## src/rtl/if_id_buffer.sv

```systemverilog
// Two-entry in-order skid buffer between fetch and decode.
// Fetch enable (ready_f) depends only on occupancy, so decode hazards never reach the PC register.
module if_id_buffer #(
    parameter int               WIDTH     = 32,
    parameter logic [WIDTH-1:0] NOP_INSTR = '0,
    parameter int               CNT_W     = 16
) (
    input  logic             clk,
    input  logic             reset,
    input  logic [WIDTH-1:0] instr_f,
    input  logic [WIDTH-1:0] pc_plus_4_f,
    input  logic             valid_f,
    output logic             ready_f,
    input  logic             stall_d,
    input  logic             flush_d,
    output logic [WIDTH-1:0] instr_d,
    output logic [WIDTH-1:0] pc_plus_4_d,
    output logic             valid_d,
    output logic [CNT_W-1:0] stall_count
);

    // state   | meaning
    // S_EMPTY | no entry; decode sees NOP bubble
    // S_ONE   | slot0 holds the head instruction
    // S_FULL  | slot0 head, slot1 tail; fetch is held off
    typedef enum logic [1:0] {
        S_EMPTY = 2'd0,
        S_ONE   = 2'd1,
        S_FULL  = 2'd2
    } occ_t;

    occ_t             r_state;
    occ_t             w_state_nxt;
    logic [WIDTH-1:0] r_s0_instr, r_s0_pc, r_s1_instr, r_s1_pc;
    logic [WIDTH-1:0] w_s0_instr_nxt, w_s0_pc_nxt, w_s1_instr_nxt, w_s1_pc_nxt;
    logic [CNT_W-1:0] r_stall_cnt;
    logic             w_push;
    logic             w_pop;
    logic             w_stall_inc;

    assign valid_d     = (r_state != S_EMPTY);
    assign ready_f     = (r_state != S_FULL);
    assign instr_d     = valid_d ? r_s0_instr : NOP_INSTR;
    assign pc_plus_4_d = valid_d ? r_s0_pc : '0;
    assign stall_count = r_stall_cnt;

    assign w_push      = valid_f & ready_f;
    assign w_pop       = valid_d & ~stall_d;
    assign w_stall_inc = valid_d & stall_d & ~flush_d & ~(&r_stall_cnt);

    always_ff @(posedge clk or posedge reset) begin
        if (reset) begin
            r_state    <= S_EMPTY;
            r_s0_instr <= '0;
            r_s0_pc    <= '0;
            r_s1_instr <= '0;
            r_s1_pc    <= '0;
        end else begin
            r_state    <= w_state_nxt;
            r_s0_instr <= w_s0_instr_nxt;
            r_s0_pc    <= w_s0_pc_nxt;
            r_s1_instr <= w_s1_instr_nxt;
            r_s1_pc    <= w_s1_pc_nxt;
        end
    end

    always_comb begin
        w_state_nxt    = r_state;
        w_s0_instr_nxt = r_s0_instr;
        w_s0_pc_nxt    = r_s0_pc;
        w_s1_instr_nxt = r_s1_instr;
        w_s1_pc_nxt    = r_s1_pc;
        case (r_state)
            S_EMPTY: begin
                if (w_push) begin
                    w_s0_instr_nxt = instr_f;
                    w_s0_pc_nxt    = pc_plus_4_f;
                    w_state_nxt    = S_ONE;
                end
            end
            S_ONE: begin
                if (w_push && !w_pop) begin
                    w_s1_instr_nxt = instr_f;
                    w_s1_pc_nxt    = pc_plus_4_f;
                    w_state_nxt    = S_FULL;
                end else if (w_push && w_pop) begin
                    w_s0_instr_nxt = instr_f;
                    w_s0_pc_nxt    = pc_plus_4_f;
                end else if (w_pop) begin
                    w_state_nxt = S_EMPTY;
                end
            end
            S_FULL: begin
                if (w_pop) begin
                    w_s0_instr_nxt = r_s1_instr;
                    w_s0_pc_nxt    = r_s1_pc;
                    w_state_nxt    = S_ONE;
                end
            end
            default: w_state_nxt = S_EMPTY;
        endcase
        // Slot data may be left stale on flush; occupancy alone hides it.
        if (flush_d) begin
            w_state_nxt = S_EMPTY;
        end
    end

    always_ff @(posedge clk or posedge reset) begin
        if (reset) begin
            r_stall_cnt <= '0;
        end else if (w_stall_inc) begin
            r_stall_cnt <= r_stall_cnt + CNT_W'(1);
        end
    end

endmodule

```

## config.mk

```make
export PLATFORM = ihp-sg13g2
export DESIGN_NAME = if_id_buffer
export DESIGN_NICKNAME = d
export VERILOG_FILES = /design/src/rtl/if_id_buffer.sv
export SDC_FILE = /design/constraint.sdc
export NUM_CORES = 1
export LEC_CHECK = 0
export ABC_AREA = 1
export BUFFER_PORTS_ARGS = -buffer_cell sg13g2_buf_2
export CAP_MARGIN = 30
export CORE_ASPECT_RATIO = 0.75
export CORE_MARGIN = 22
export CORE_UTILIZATION = 46
export DETAILED_ROUTE_END_ITERATION = 6
export PLACE_DENSITY = 0.7
export SLEW_MARGIN = 10
export SYNTH_ARGS = -nofsm -noshare
export SYNTH_HDL_FRONTEND = slang
export SYNTH_SLANG_ARGS = --single-unit
```

## constraint.sdc

```tcl
create_clock -name clk -period 6.9 [get_ports clk]
set_input_delay 0 -clock clk [delete_from_list [all_inputs] [get_ports clk]]
set_output_delay 0 -clock clk [all_outputs]
set_load 0.01 [all_outputs]
```

Word level (Yosys, flattened, before mapping)
Index checks and enable logic that the tools add are counted.
{"block": "word_totals", "regBits": 146, "out_inout_bits": 82}
{"block": "classes", "n_addsub": 1, "eq_ne": 11, "n_mux": 19, "bitwise_logic": 8, "reduce_logical": 10}
{"op": "32-bit 2-to-1 mux", "count": 10}
{"op": "32-bit one-hot mux with 3 select lines", "count": 2}
{"op": "16-bit by 1-bit adder with 16-bit output (second input constant)", "count": 1}
{"op": "16-bit AND reduction", "count": 1}
{"op": "2-bit 2-to-1 mux", "count": 6}
{"op": "2-bit inequality test (second input constant)", "count": 5}
{"op": "4-bit inequality test (second input constant)", "count": 2}
{"op": "3-bit inequality test (second input constant)", "count": 2}
{"op": "2-bit one-hot mux with 3 select lines", "count": 1}
{"op": "1-bit AND", "count": 5}
{"op": "5-bit AND reduction", "count": 1}
{"op": "4-bit AND reduction", "count": 1}
{"op": "1-bit NOT", "count": 3}
{"op": "3-bit nonzero test", "count": 1}
{"op": "2-bit by 1-bit == test with 1-bit output (second input constant)", "count": 1}
{"op": "2-bit == test (second input constant)", "count": 1}
{"op": "1-bit logical AND", "count": 2}
{"op": "2-bit logical NOT", "count": 1}
{"op": "2-bit AND reduction", "count": 1}
{"op": "2-bit nonzero test", "count": 1}
{"op": "1-bit logical NOT", "count": 1}

Longest topological paths before layout
Gate-level depths: netlist of run 1.
{"block": "logic_depth", "ltp_word": 7, "mapped_depth": 12, "mapped_depth_nobuf": 10}

Worst setup path before layout of run 1
OpenSTA, ideal clock, no wires.
{"block": "synth_path", "kind": "flip-flop to flip-flop", "start": "reg r_stall_cnt[1] (netlist: stall_count[1])", "end": "reg r_stall_cnt[1] (netlist: stall_count[1])", "arrival_ns": 1.249, "required_time_ns": 6.781, "setup_slack_ns": 5.532, "stages_incl_launch_ff": 13, "n_path_buf": 2, "synth_period_minus_slack_ns": 1.368, "cell_sequence": "dfrbpq_1 > nand2_2 > nor3_2 > nand3_1 > nor3_2 > nand3_1 > nor3_2 > nand3_1 > buf_4 > nand2_2 > buf_8 > nand2_2 > nand2_2"}
{"block": "synth_via", "elab_chain_cells": 3, "word_cells_on_any_way": 4, "classes_between": "add/sub: 1; bitwise: 2; reduce/logical: 1"}
{"element": "start: declaration", "line_no": "36", "rtl": "logic [CNT_W-1:0] r_stall_cnt;"}
{"element": "start signal: assignment", "line_no": "112", "rtl": "r_stall_cnt <= r_stall_cnt + CNT_W'(1);"}
{"element": "branches (longest 3 deep; another with 16-bit by 1-bit adder with 16-bit output)"}
Parallel ways; which one is timed is not known.
A chain may end at the register's enable or synchronous reset.

Worst setup path after layout of run 1
{"block": "layout_path", "start": "reg r_state[0]", "end": "reg r_s0_pc[25]"}
{"block": "layout_via", "elab_chain_cells": 6, "word_cells_on_any_way": 17, "classes_between": "eq/ne: 7; mux: 1; bitwise: 2; reduce/logical: 7"}
{"element": "start: declaration", "line_no": "32", "rtl": "occ_t r_state;"}
{"element": "start signal: assignment", "line_no": "59", "rtl": "r_state <= w_state_nxt;"}
{"element": "2-bit nonzero test", "line_no": "41", "rtl": "assign valid_d = (r_state != S_EMPTY);"}
{"element": "1-bit AND", "line_no": "48", "rtl": "assign w_pop = valid_d & ~stall_d;"}
{"element": "1-bit logical NOT", "line_no": "82", "rtl": "if (w_push && !w_pop) begin"}
{"element": "1-bit logical AND", "line_no": "82"}
{"element": "2-bit inequality test (no line)"}
{"element": "5-bit AND reduction (no line)"}
{"element": "end signal: assignment", "line_no": "61", "rtl": "r_s0_pc <= w_s0_pc_nxt;"}
{"element": "end: declaration", "line_no": "34", "rtl": "logic [WIDTH-1:0] r_s0_instr, r_s0_pc, r_s1_instr, r_s1_pc;"}
Parallel ways exist; a longest one is shown, timed or not.

==> impl_results.md, run 1 <==
* Die ar. at 44950 sq um
* CTS tree: done
* Final #Nets at 1269
* Die Y-Extent at 189.2 um
* Hold crit path type: input port to register
* # diodes at 0
* Vias after detailed routing at 6226
* Crit-path max cell delay at 0.24 ns
* CTS Sinks at 146
* Final core utilization at 62.16%
* CP endpoint kind: register
* Final hold violations at 0
* CTS max path bufs at 3
* Synth Area per Inst at 14.56 sq um
* Failing checks: max-fanout violations
* Leakage at 0.7907 uW
* CTS resizes at 0
* Setup-failing EPs final at 0
* Post-synth net total at 957
* Slowest library cell on the worst path: a22oi_1
* Drt drc at 0
* Run status: complete, but fails checks
* DRT iter0 DRCs at 213
* DR WL/cell at 21.68 um
* Final antenna-violating net count at 0
* Hold slack at 0.06189 ns
* Sequential Power Share at 50.0%
* Slew HR at 88.39%
* Root Driver: buf_8
* Net Sw Frac at 23.39%
* CTS buffer count at 49
* Maximum vdd drop at 2.071 mV
* Initial Util at 46.53%
* Total power at 3400 uW
* Port buffer count at 150
* Warnings from Yosys at 1
* H-tree levels at 5
* Tmin final at 1.835 ns
* Core area at 27790 sq um
* Vias in the first global route at 6515
* PwrDens at 196.9 nW/um^2
* Clk Latency, worst-skew pair at 0.37 ns
* Via density at 5.137
* Net Sw Power at 795.4 uW
* Kind of critical path: register to register
* FF-to-FF setup slack at 5.07 ns
* Max-fanout violation count at 1
* RePlAce Congestion at 0.5174
* Clock-pin slew on the worst setup and hold paths at 0.03 ns
* Site Rows at 38
* Clock power frac at 29.1%
* Worst slew pin tran at 0.2912 ns
* Maxcap violations at 0
* RSZ-0062 raised after global routing: false
* Fin Setup TNS at 0 ns
* Cells after Synth at 888
* Yosys reg bits at 146
* Initial antenna violation count at 0
* Critical path, cell by cell: nand2b_1 -> a22oi_1 -> buf_1 -> buf_1 -> buf_1 -> buf_1 -> buf_1 -> nand2_1 -> o21ai_1
* Final Max Slew Viols at 0
* Logic gate share of total power at 20.9%
* Final HPWL DP at 19840 um
* Die width at 237.6 um
* GRT overflow at 0
* Post-synthesis cell area at 12930 sq um
* Pint at 2604 uW
* Max Freq at 0.5450 GHz
* WP data required at 7.13 ns
* CP Data Arrival Time at 2.07 ns
* Worst clock skew at 0.006234 ns
* Tapcells at 0
* DP Area at 14560 sq um
* Most frequent CP cell: buf_1
* Routed wire length at 26280 um
* Crit Path Max Fanout at 8
* First-pass GRT wire length at 41140 um
* Area grow syn2layout at 33.58%
* Distinct cell type count of the synthesized netlist at 20
* Largest net degree at the start of global routing at 17
* Boundary Pins at 151
* Share of layout cells above drive strength 1 at 18.73%
* Drt pass-1 iters at 4
* Design area at 17270 sq um
* GRT Overall Usage at 7.848%
* Period utilisation layout at 26.59%
* Crit path launch type: register
* Sequential share of the synthesized area at 55.32%
-- critical path, delay by kind of cell (launching register included) --
kind	cells	cell delay, ns
compound gates	2	0.30
flops	1	0.20
simple gates	2	0.31
buf+inv	5	0.90
-- power groups by stage --
| stage | combinational (uW) | clock [uW] | sequential, uW |
|---|---|---|---|
| CTS | 719 | 999 | 1700 |
| detailed placement | 682 | 0 | 1710 |
| floorplan | 426 | 0 | 1700 |
| global route | 817 | 1040 | 1720 |
| finish | 710 | 991 | 1700 |
| global placement | 673 | 0 | 1700 |
-- Yosys cell counts, drive strengths merged --
| master | number | share of area (%) |
|---|---|---|
| a21oi | 67 | 4.7 |
| a22oi | 1 | 0.084 |
| buf | 56 | 3.4 |
| dfrbpq | 146 | 55 |
| inv | 147 | 6.2 |
| nand2 | 162 | 9.7 |
| nand2b | 2 | 0.14 |
| nand3 | 18 | 1.3 |
| nand3b | 1 | 0.098 |
| nand4 | 2 | 0.17 |
| nor2 | 137 | 7.7 |
| nor3 | 7 | 0.77 |
| o21ai | 130 | 9.1 |
| xnor2 | 10 | 1.1 |
| xor2 | 2 | 0.22 |
-- sequential cells by signal, summed over array words and instances, names as in the netlist --
| register | flops |
|---|---|
| r_s0_instr | 32 |
| r_s0_pc | 32 |
| r_s1_instr | 32 |
| r_s1_pc | 32 |
| r_state | 2 |
| stall_count | 16 |
-- per-stage QoR --
stage,instances,setup slack (ns)
4_1_cts,1212,5.073
6_report,1212,5.065
5_1_grt,1212,4.899
2_1_floorplan,888,4.203
3_3_place_gp,1080,5.195
3_5_place_dp,1080,5.088
-- metal layers --
layer   routed length, um  global-route usage (%)  share of wire (%)
Metal4                153                       0               0.58
Metal5                  0                       0                  0
Metal3              12080                   13.53                 46
Metal2              14040                   18.30                 53
-- final timing paths --
check                               startpoint              end  depth (start not counted)
worst max-delay path                r_state[0]      r_s0_pc[25]                          9
worst min-delay path                   valid_f       r_s0_pc[3]                          5
worst max register to register      r_state[0]      r_s0_pc[25]                          9
worst min register to register  r_s1_instr[28]   r_s1_instr[28]                          2
max in group asynchronous                reset  stall_count[13]                          7
min in group asynchronous                reset      r_s1_pc[22]                          3
-- layout by cell type (no fill, tap or decap) --
| cell type | instances |
|---|---|
| inv_2 | 1 |
| nand2_1 | 140 |
| nand4_1 | 2 |
| o21ai_1 | 130 |
| dlygate4sd3_1 | 69 |
| nand3_1 | 18 |
| nand2_2 | 22 |
| nand3b_1 | 1 |
| xnor2_1 | 10 |
| inv_1 | 160 |
| nor2_1 | 137 |
| buf_8 | 33 |
| buf_16 | 16 |
| nand2b_1 | 2 |
| xor2_1 | 2 |
| a22oi_1 | 1 |
| buf_1 | 98 |
| nor3_2 | 5 |
| a21oi_1 | 67 |
| dfrbpq_1 | 146 |
| buf_2 | 150 |
| nor3_1 | 2 |
-- timing repair --
item	CTS	global route
setup buffers	0	0
hold buffers	69	0
endpoints found under the hold margin	137	0
-- final cells by class --
type,count,area (sq um)
fillers,1442,10510
inverters,147,802.0
clock buffers,49,1504
flip-flops and latches,146,7152
clock inverters,14,76.20
multi-input cells,539,4538
repair buffers,317,3199
-- logic make-up after synthesis --
group,share of synthesized area [%]
XOR/XNOR,1.347
AO/OA/AOI/OAI,13.91
AND/OR/NAND/NOR,19.84
flip-flops,55.32
buffers and inverters,9.585
No activity file was read; power rests on OpenSTA's default activity.
==> run 2: changes to the inputs <==
- clock period: 6.9 -> 1.7 ns (I/O delays scaled with it)
==> impl_results.md, run 2 (synthesized netlist as in run 1, its figures left out) <==
* CP bufs+invs at 2
* Max Freq at 0.6365 GHz
* Critical path's top delay family: simple AND/OR/NAND/NOR gates
* Setup-failing EPs final at 0
* Via density at 5.074
* Die Y-Extent at 189.2 um
* Run status: complete, but fails checks
* Core area at 27790 sq um
* Drt pass-1 iters at 4
* Vias in the first global route at 6400
* Initial antenna violation count at 0
* Site Rows at 38
* RePlAce Congestion at 0.5164
* First-pass GRT wire length at 40870 um
* Crit Path Max Fanout at 7
* Global route hottest layer: Metal2
* Initial Util at 46.53%
* CP Data Arrival Time at 1.82 ns
* Crit path to: stall_count[2]
* Port buffer count at 150
* Period utilisation layout at 92.42%
* CP endpoint kind: register
* Hold crit path type: input port to register
* Slowest library cell on the worst path: dfrbpq_1
* Worst clock skew at 0.01291 ns
* CTS max path bufs at 3
* GRT overflow at 0
* Clock-pin slew on the worst setup and hold paths at 0.03 ns
* CTS Sinks at 146
* Leakage at 0.7808 uW
* Stages on worst setup path at 11
* Share of layout cells above drive strength 1 at 19.95%
* Final Max Slew Viols at 0
* Routed wire length at 26390 um
* Root Driver: buf_8
* Fin Setup TNS at 0 ns
* Failing checks: max-fanout violations
* Grt Metal2 use at 18.50%
* GRT Overall Usage at 7.805%
* Vias after detailed routing at 6256
* Maxcap violations at 0
* Die ar. at 44950 sq um
* FF-to-FF path depth at 11
* # diodes at 0
* Critical path, cell by cell: nand2_2 -> nor3_2 -> nand3_1 -> nor3_2 -> nand3_1 -> nor3_2 -> nand3_1 -> buf_2 -> buf_1 -> nand3_1 -> nand2_2
* Most frequent cells in the layout: buf_2, inv_1, dfrbpq_1
* Largest net degree at the start of global routing at 17
* Metal4 usage at 0%
* PwrDens at 792.8 nW/um^2
* Tapcells at 0
* Crit path launch type: register
* WP data required at 1.95 ns
* Total power at 13870 uW
* CTS tree: done
* Boundary Pins at 151
* Most frequent CP cell: nand3_1
* Final HPWL DP at 19730 um
* DR WL/cell at 21.40 um
* Drt drc at 0
* Crit-path max cell delay at 0.24 ns
* CTS buffer count at 49
* Final antenna-violating net count at 0
* Maximum vdd drop at 11.93 mV
* DRT iter0 DRCs at 220
* Clk Latency, worst-skew pair at 0.38 ns
* Most common cell after layout, fill and taps aside: buf_2
* Final #Nets at 1290
* Slew HR at 90.44%
* GR Util Metal3 at 13.21%
* Worst Hold Path Cells at 6
* Area grow syn2layout at 35.34%
* Final hold violations at 0
* R2r startpoint: stall_count[1]
* Worst slew pin tran at 0.2397 ns
* H-tree levels at 5
* Kind of critical path: register to register
* First element of the critical path: stall_count[1]
* Die width at 237.6 um
* FF-to-FF setup slack at 0.13 ns
* Tmin final at 1.571 ns
* Reg2reg end: stall_count[2]
* Max-fanout violation count at 1
[run 2: cell types whose count changed in the layout (fill, tap and decap cells not counted), sizes merged]
cell / before / now
buf: 297 / 317
dlygate4sd3: 69 / 70
[run 2: cell type report]
cell class                 instances  area [sq um]
clock buffer                      49          1504
clock inverter                    14         76.20
fill                            1413         10290
inverter                         147         803.8
multi-input combinational        539          4538
sequential                       146          7154
timing repair buffer             338          3422
[run 2: where the power goes]
part | total [uW] | internal, uW | switching, uW
Clock | 4030 | 2810 | 1210
Sequential | 6900 | 6630 | 267
Combinational | 2940 | 1180 | 1760
Total | 13900 | 10600 | 3240
[run 2: stage by stage]
stage | util (%) | worst slack (ns) | std cells | area [sq um] | hold WS [ns]
after floorplan | - | 0.2213 | 888 | 12930 | 0.08138
after global placement | 53.12 | 0.2270 | 1099 | 14760 | 0.1617
after detailed placement | 53.12 | 0.1437 | 1099 | 14760 | 0.1657
after CTS | 62.93 | 0.006145 | 1232 | 17490 | 0.004588
after global routing | 62.98 | -0.005011 | 1233 | 17500 | 0.06778
final | 62.98 | 0.1289 | 1233 | 17500 | 0.02999
[run 2: layer usage]
layer	vias up	share of wire (%)	routed length (um)
Metal5	-	0.023	6
Metal4	2	1.1	284
Metal3	57	45	11820
Metal2	2652	54	14280
Metal1	3545	-	-
[run 2: worst min path at each step]
stage | slack (ns) | from | to
CTS | 0.005 | valid_f | r_state[0]
floorplan | 0.08 | flush_d | r_state[1]
finish | 0.03 | valid_f | r_state[0]
detailed placement | 0.17 | flush_d | r_state[1]
global placement | 0.16 | flush_d | r_state[1]
global route | 0.07 | valid_f | r_state[0]
[run 2: timing repair]
item	CTS	global route
setup buffers	0	1
gates cloned	0	0
resized for setup	1	3
setup endpoints to repair	8	29
hold buffers	70	0
hold endpoints to repair	137	0
[run 2: worst register-to-register path, stage delays in order, from the launching register on]
cell and delay, ns:
dfrbpq_1 0.24, nand2_2 0.10, nor3_2 0.11, nand3_1 0.13, nor3_2 0.08, nand3_1 0.14
nor3_2 0.12, nand3_1 0.12, buf_2 0.13, buf_1 0.15, nand3_1 0.08, nand2_2 0.06
==> run 3: changes to the inputs <==
- clock period: 1.7 -> 1.91 ns (I/O delays scaled with it)
==> impl_results.md, run 3 (synthesized netlist as in run 1, its figures left out) <==
* Tapcells at 0
* Root Driver: buf_8
* DR WL/cell at 21.14 um
* Drt pass-1 iters at 4
* Clock-pin slew on the worst setup and hold paths at 0.03 ns
* GRT overflow at 0
* Final antenna-violating net count at 0
* Die width at 237.6 um
* Most common cell after layout, fill and taps aside: inv_1
* Final HPWL DP at 19540 um
* Drt drc at 0
* WP data required at 1.91 ns
* Final core utilization at 62.61%
* Fin Setup TNS at 0 ns
* Leakage at 0.7895 uW
* Maximum vdd drop at 8.089 mV
* Kind of critical path: register to primary output
* Area grow syn2layout at 34.55%
* Worst slew pin tran at 0.4339 ns
* Hold crit path type: input port to register
* Maxcap violations at 0
* Initial Util at 46.53%
* Logic gate share of total power at 20.9%
* Final #Nets at 1280
* Core area at 27790 sq um
* Site Rows at 38
* GRT Overall Usage at 7.654%
* Net Sw Frac at 23.13%
* Max Freq at 0.5955 GHz
* Failing checks: max-fanout violations
* Net Sw Power at 2837 uW
* Routed wire length at 25860 um
* PwrDens at 705.0 nW/um^2
* Vias in the first global route at 6507
* Area of the multi-input gates at 4541 sq um
* CP Data Arrival Time at 1.68 ns
* Vias after detailed routing at 6237
* Slew HR at 82.69%
* Boundary Pins at 151
* Metal2 WL at 13840 um
* Via density at 5.100
* Worst clock skew at 0.006165 ns
* Sequential Power Share at 50.0%
* Most frequent cells in the layout: inv_1, buf_2, dfrbpq_1
* Critical path, cell by cell: nor2_2 -> buf_1 -> buf_1 -> buf_1 -> buf_1 -> buf_1 -> nor2_1 -> buf_2
* Largest net degree at the start of global routing at 17
* Clk Latency, worst-skew pair at 0.36 ns
* CP endpoint kind: primary output
* First-pass GRT wire length at 40650 um
* Final Max Slew Viols at 0
* Die Y-Extent at 189.2 um
* RSZ-0062 raised after global routing: false
* # Post-CTS Setup Buffers at 0
* RePlAce Congestion at 0.5143
* Pint at 9427 uW
* Final hold violations at 0
* Setup-failing EPs final at 0
* # diodes at 0
* DRT iter0 DRCs at 227
* Crit path launch type: register
* WL Metal3 at 11800 um
* Period utilisation layout at 87.92%
* Sequential Area at 7152 sq um
* Max-fanout violation count at 1
* Share of layout cells above drive strength 1 at 19.54%
* Crit-path max cell delay at 0.21 ns
* H-tree levels at 5
* Metal4 wire length at 225 um
* Fillers at 1405
* Clock power frac at 29.1%
* Initial antenna violation count at 0
* CTS buffer count at 49
* Most frequent CP cell: buf_1
* Slowest library cell on the worst path: dfrbpq_1
* Tmin final at 1.679 ns
* CTS Sinks at 146
* Port buffer count at 150
* Run status: complete, but fails checks
* Crit Path Max Fanout at 8
* Die ar. at 44950 sq um
* CTS tree: done
* CTS max path bufs at 3
run 3: final timing paths:
kind	start	end	slack (ns)	depth (start not counted)
setup / recovery	r_state[0]	pc_plus_4_d[26]	0.23	8
hold / removal	valid_f	r_state[0]	0.03	6
setup reg to reg	stall_count[1]	stall_count[11]	0.28	11
hold reg to reg	r_s1_instr[31]	r_s1_instr[31]	0.29	2
max in group asynchronous	reset	r_s1_instr[4]	0.95	6
min in group asynchronous	reset	stall_count[4]	0.28	3
run 3: what timing repair did:
action	CTS	global route
gates resized for setup	0	1
hold endpoints to repair	136	0
setup endpoints to repair	0	8
hold buffers	68	0
run 3: layer usage:
layer   vias up  track usage (%)  part of all wire [%]
Metal4        0                0                  0.87
Metal1     3520                -                     -
Metal3       36            13.00                    46
Metal2     2681            18.09                    54
Metal5        -                0                     0
run 3: power groups by stage:
| stage | sequential (uW) | clock [uW] | combinational (uW) |
|---|---|---|---|
| floorplan | 6130 | 0 | 1540 |
| global placement | 6140 | 0 | 2460 |
| detailed placement | 6170 | 0 | 2490 |
| CTS | 6130 | 3600 | 2600 |
| global route | 6200 | 3750 | 2940 |
| finish | 6130 | 3570 | 2560 |
run 3: critical path: cells and delay by family, from the launching register on:
kind / cells / cell delay (ns)
flip-flops: 1 / 0.21
AND/OR/NAND/NOR: 2 / 0.20
buffers and inverters: 6 / 0.92
run 3: cell type report:
class                      count  share of cell area [%]
clock buffer                  49                   8.646
clock inverter                14                  0.4380
inverter                     147                   4.620
multi-input combinational    539                   26.11
sequential                   146                   41.11
timing repair buffer         328                   19.08
run 3: per-stage QoR:
| stage | instance area [sq um] | power (uW) | cells | hold WS (ns) | setup slack, ns |
|---|---|---|---|---|---|
| 2_1_floorplan | 12930 | 7674 | 888 | 0.08138 | 0.4313 |
| 5_1_grt | 17400 | 12890 | 1223 | 0.05534 | 0.06644 |
| 3_3_place_gp | 14700 | 8603 | 1092 | 0.1508 | 0.3325 |
| 4_1_cts | 17390 | 12340 | 1223 | 0.004759 | 0.08630 |
| 3_5_place_dp | 14700 | 8652 | 1092 | 0.1547 | 0.2810 |
| 6_report | 17400 | 12260 | 1223 | 0.03309 | 0.2307 |
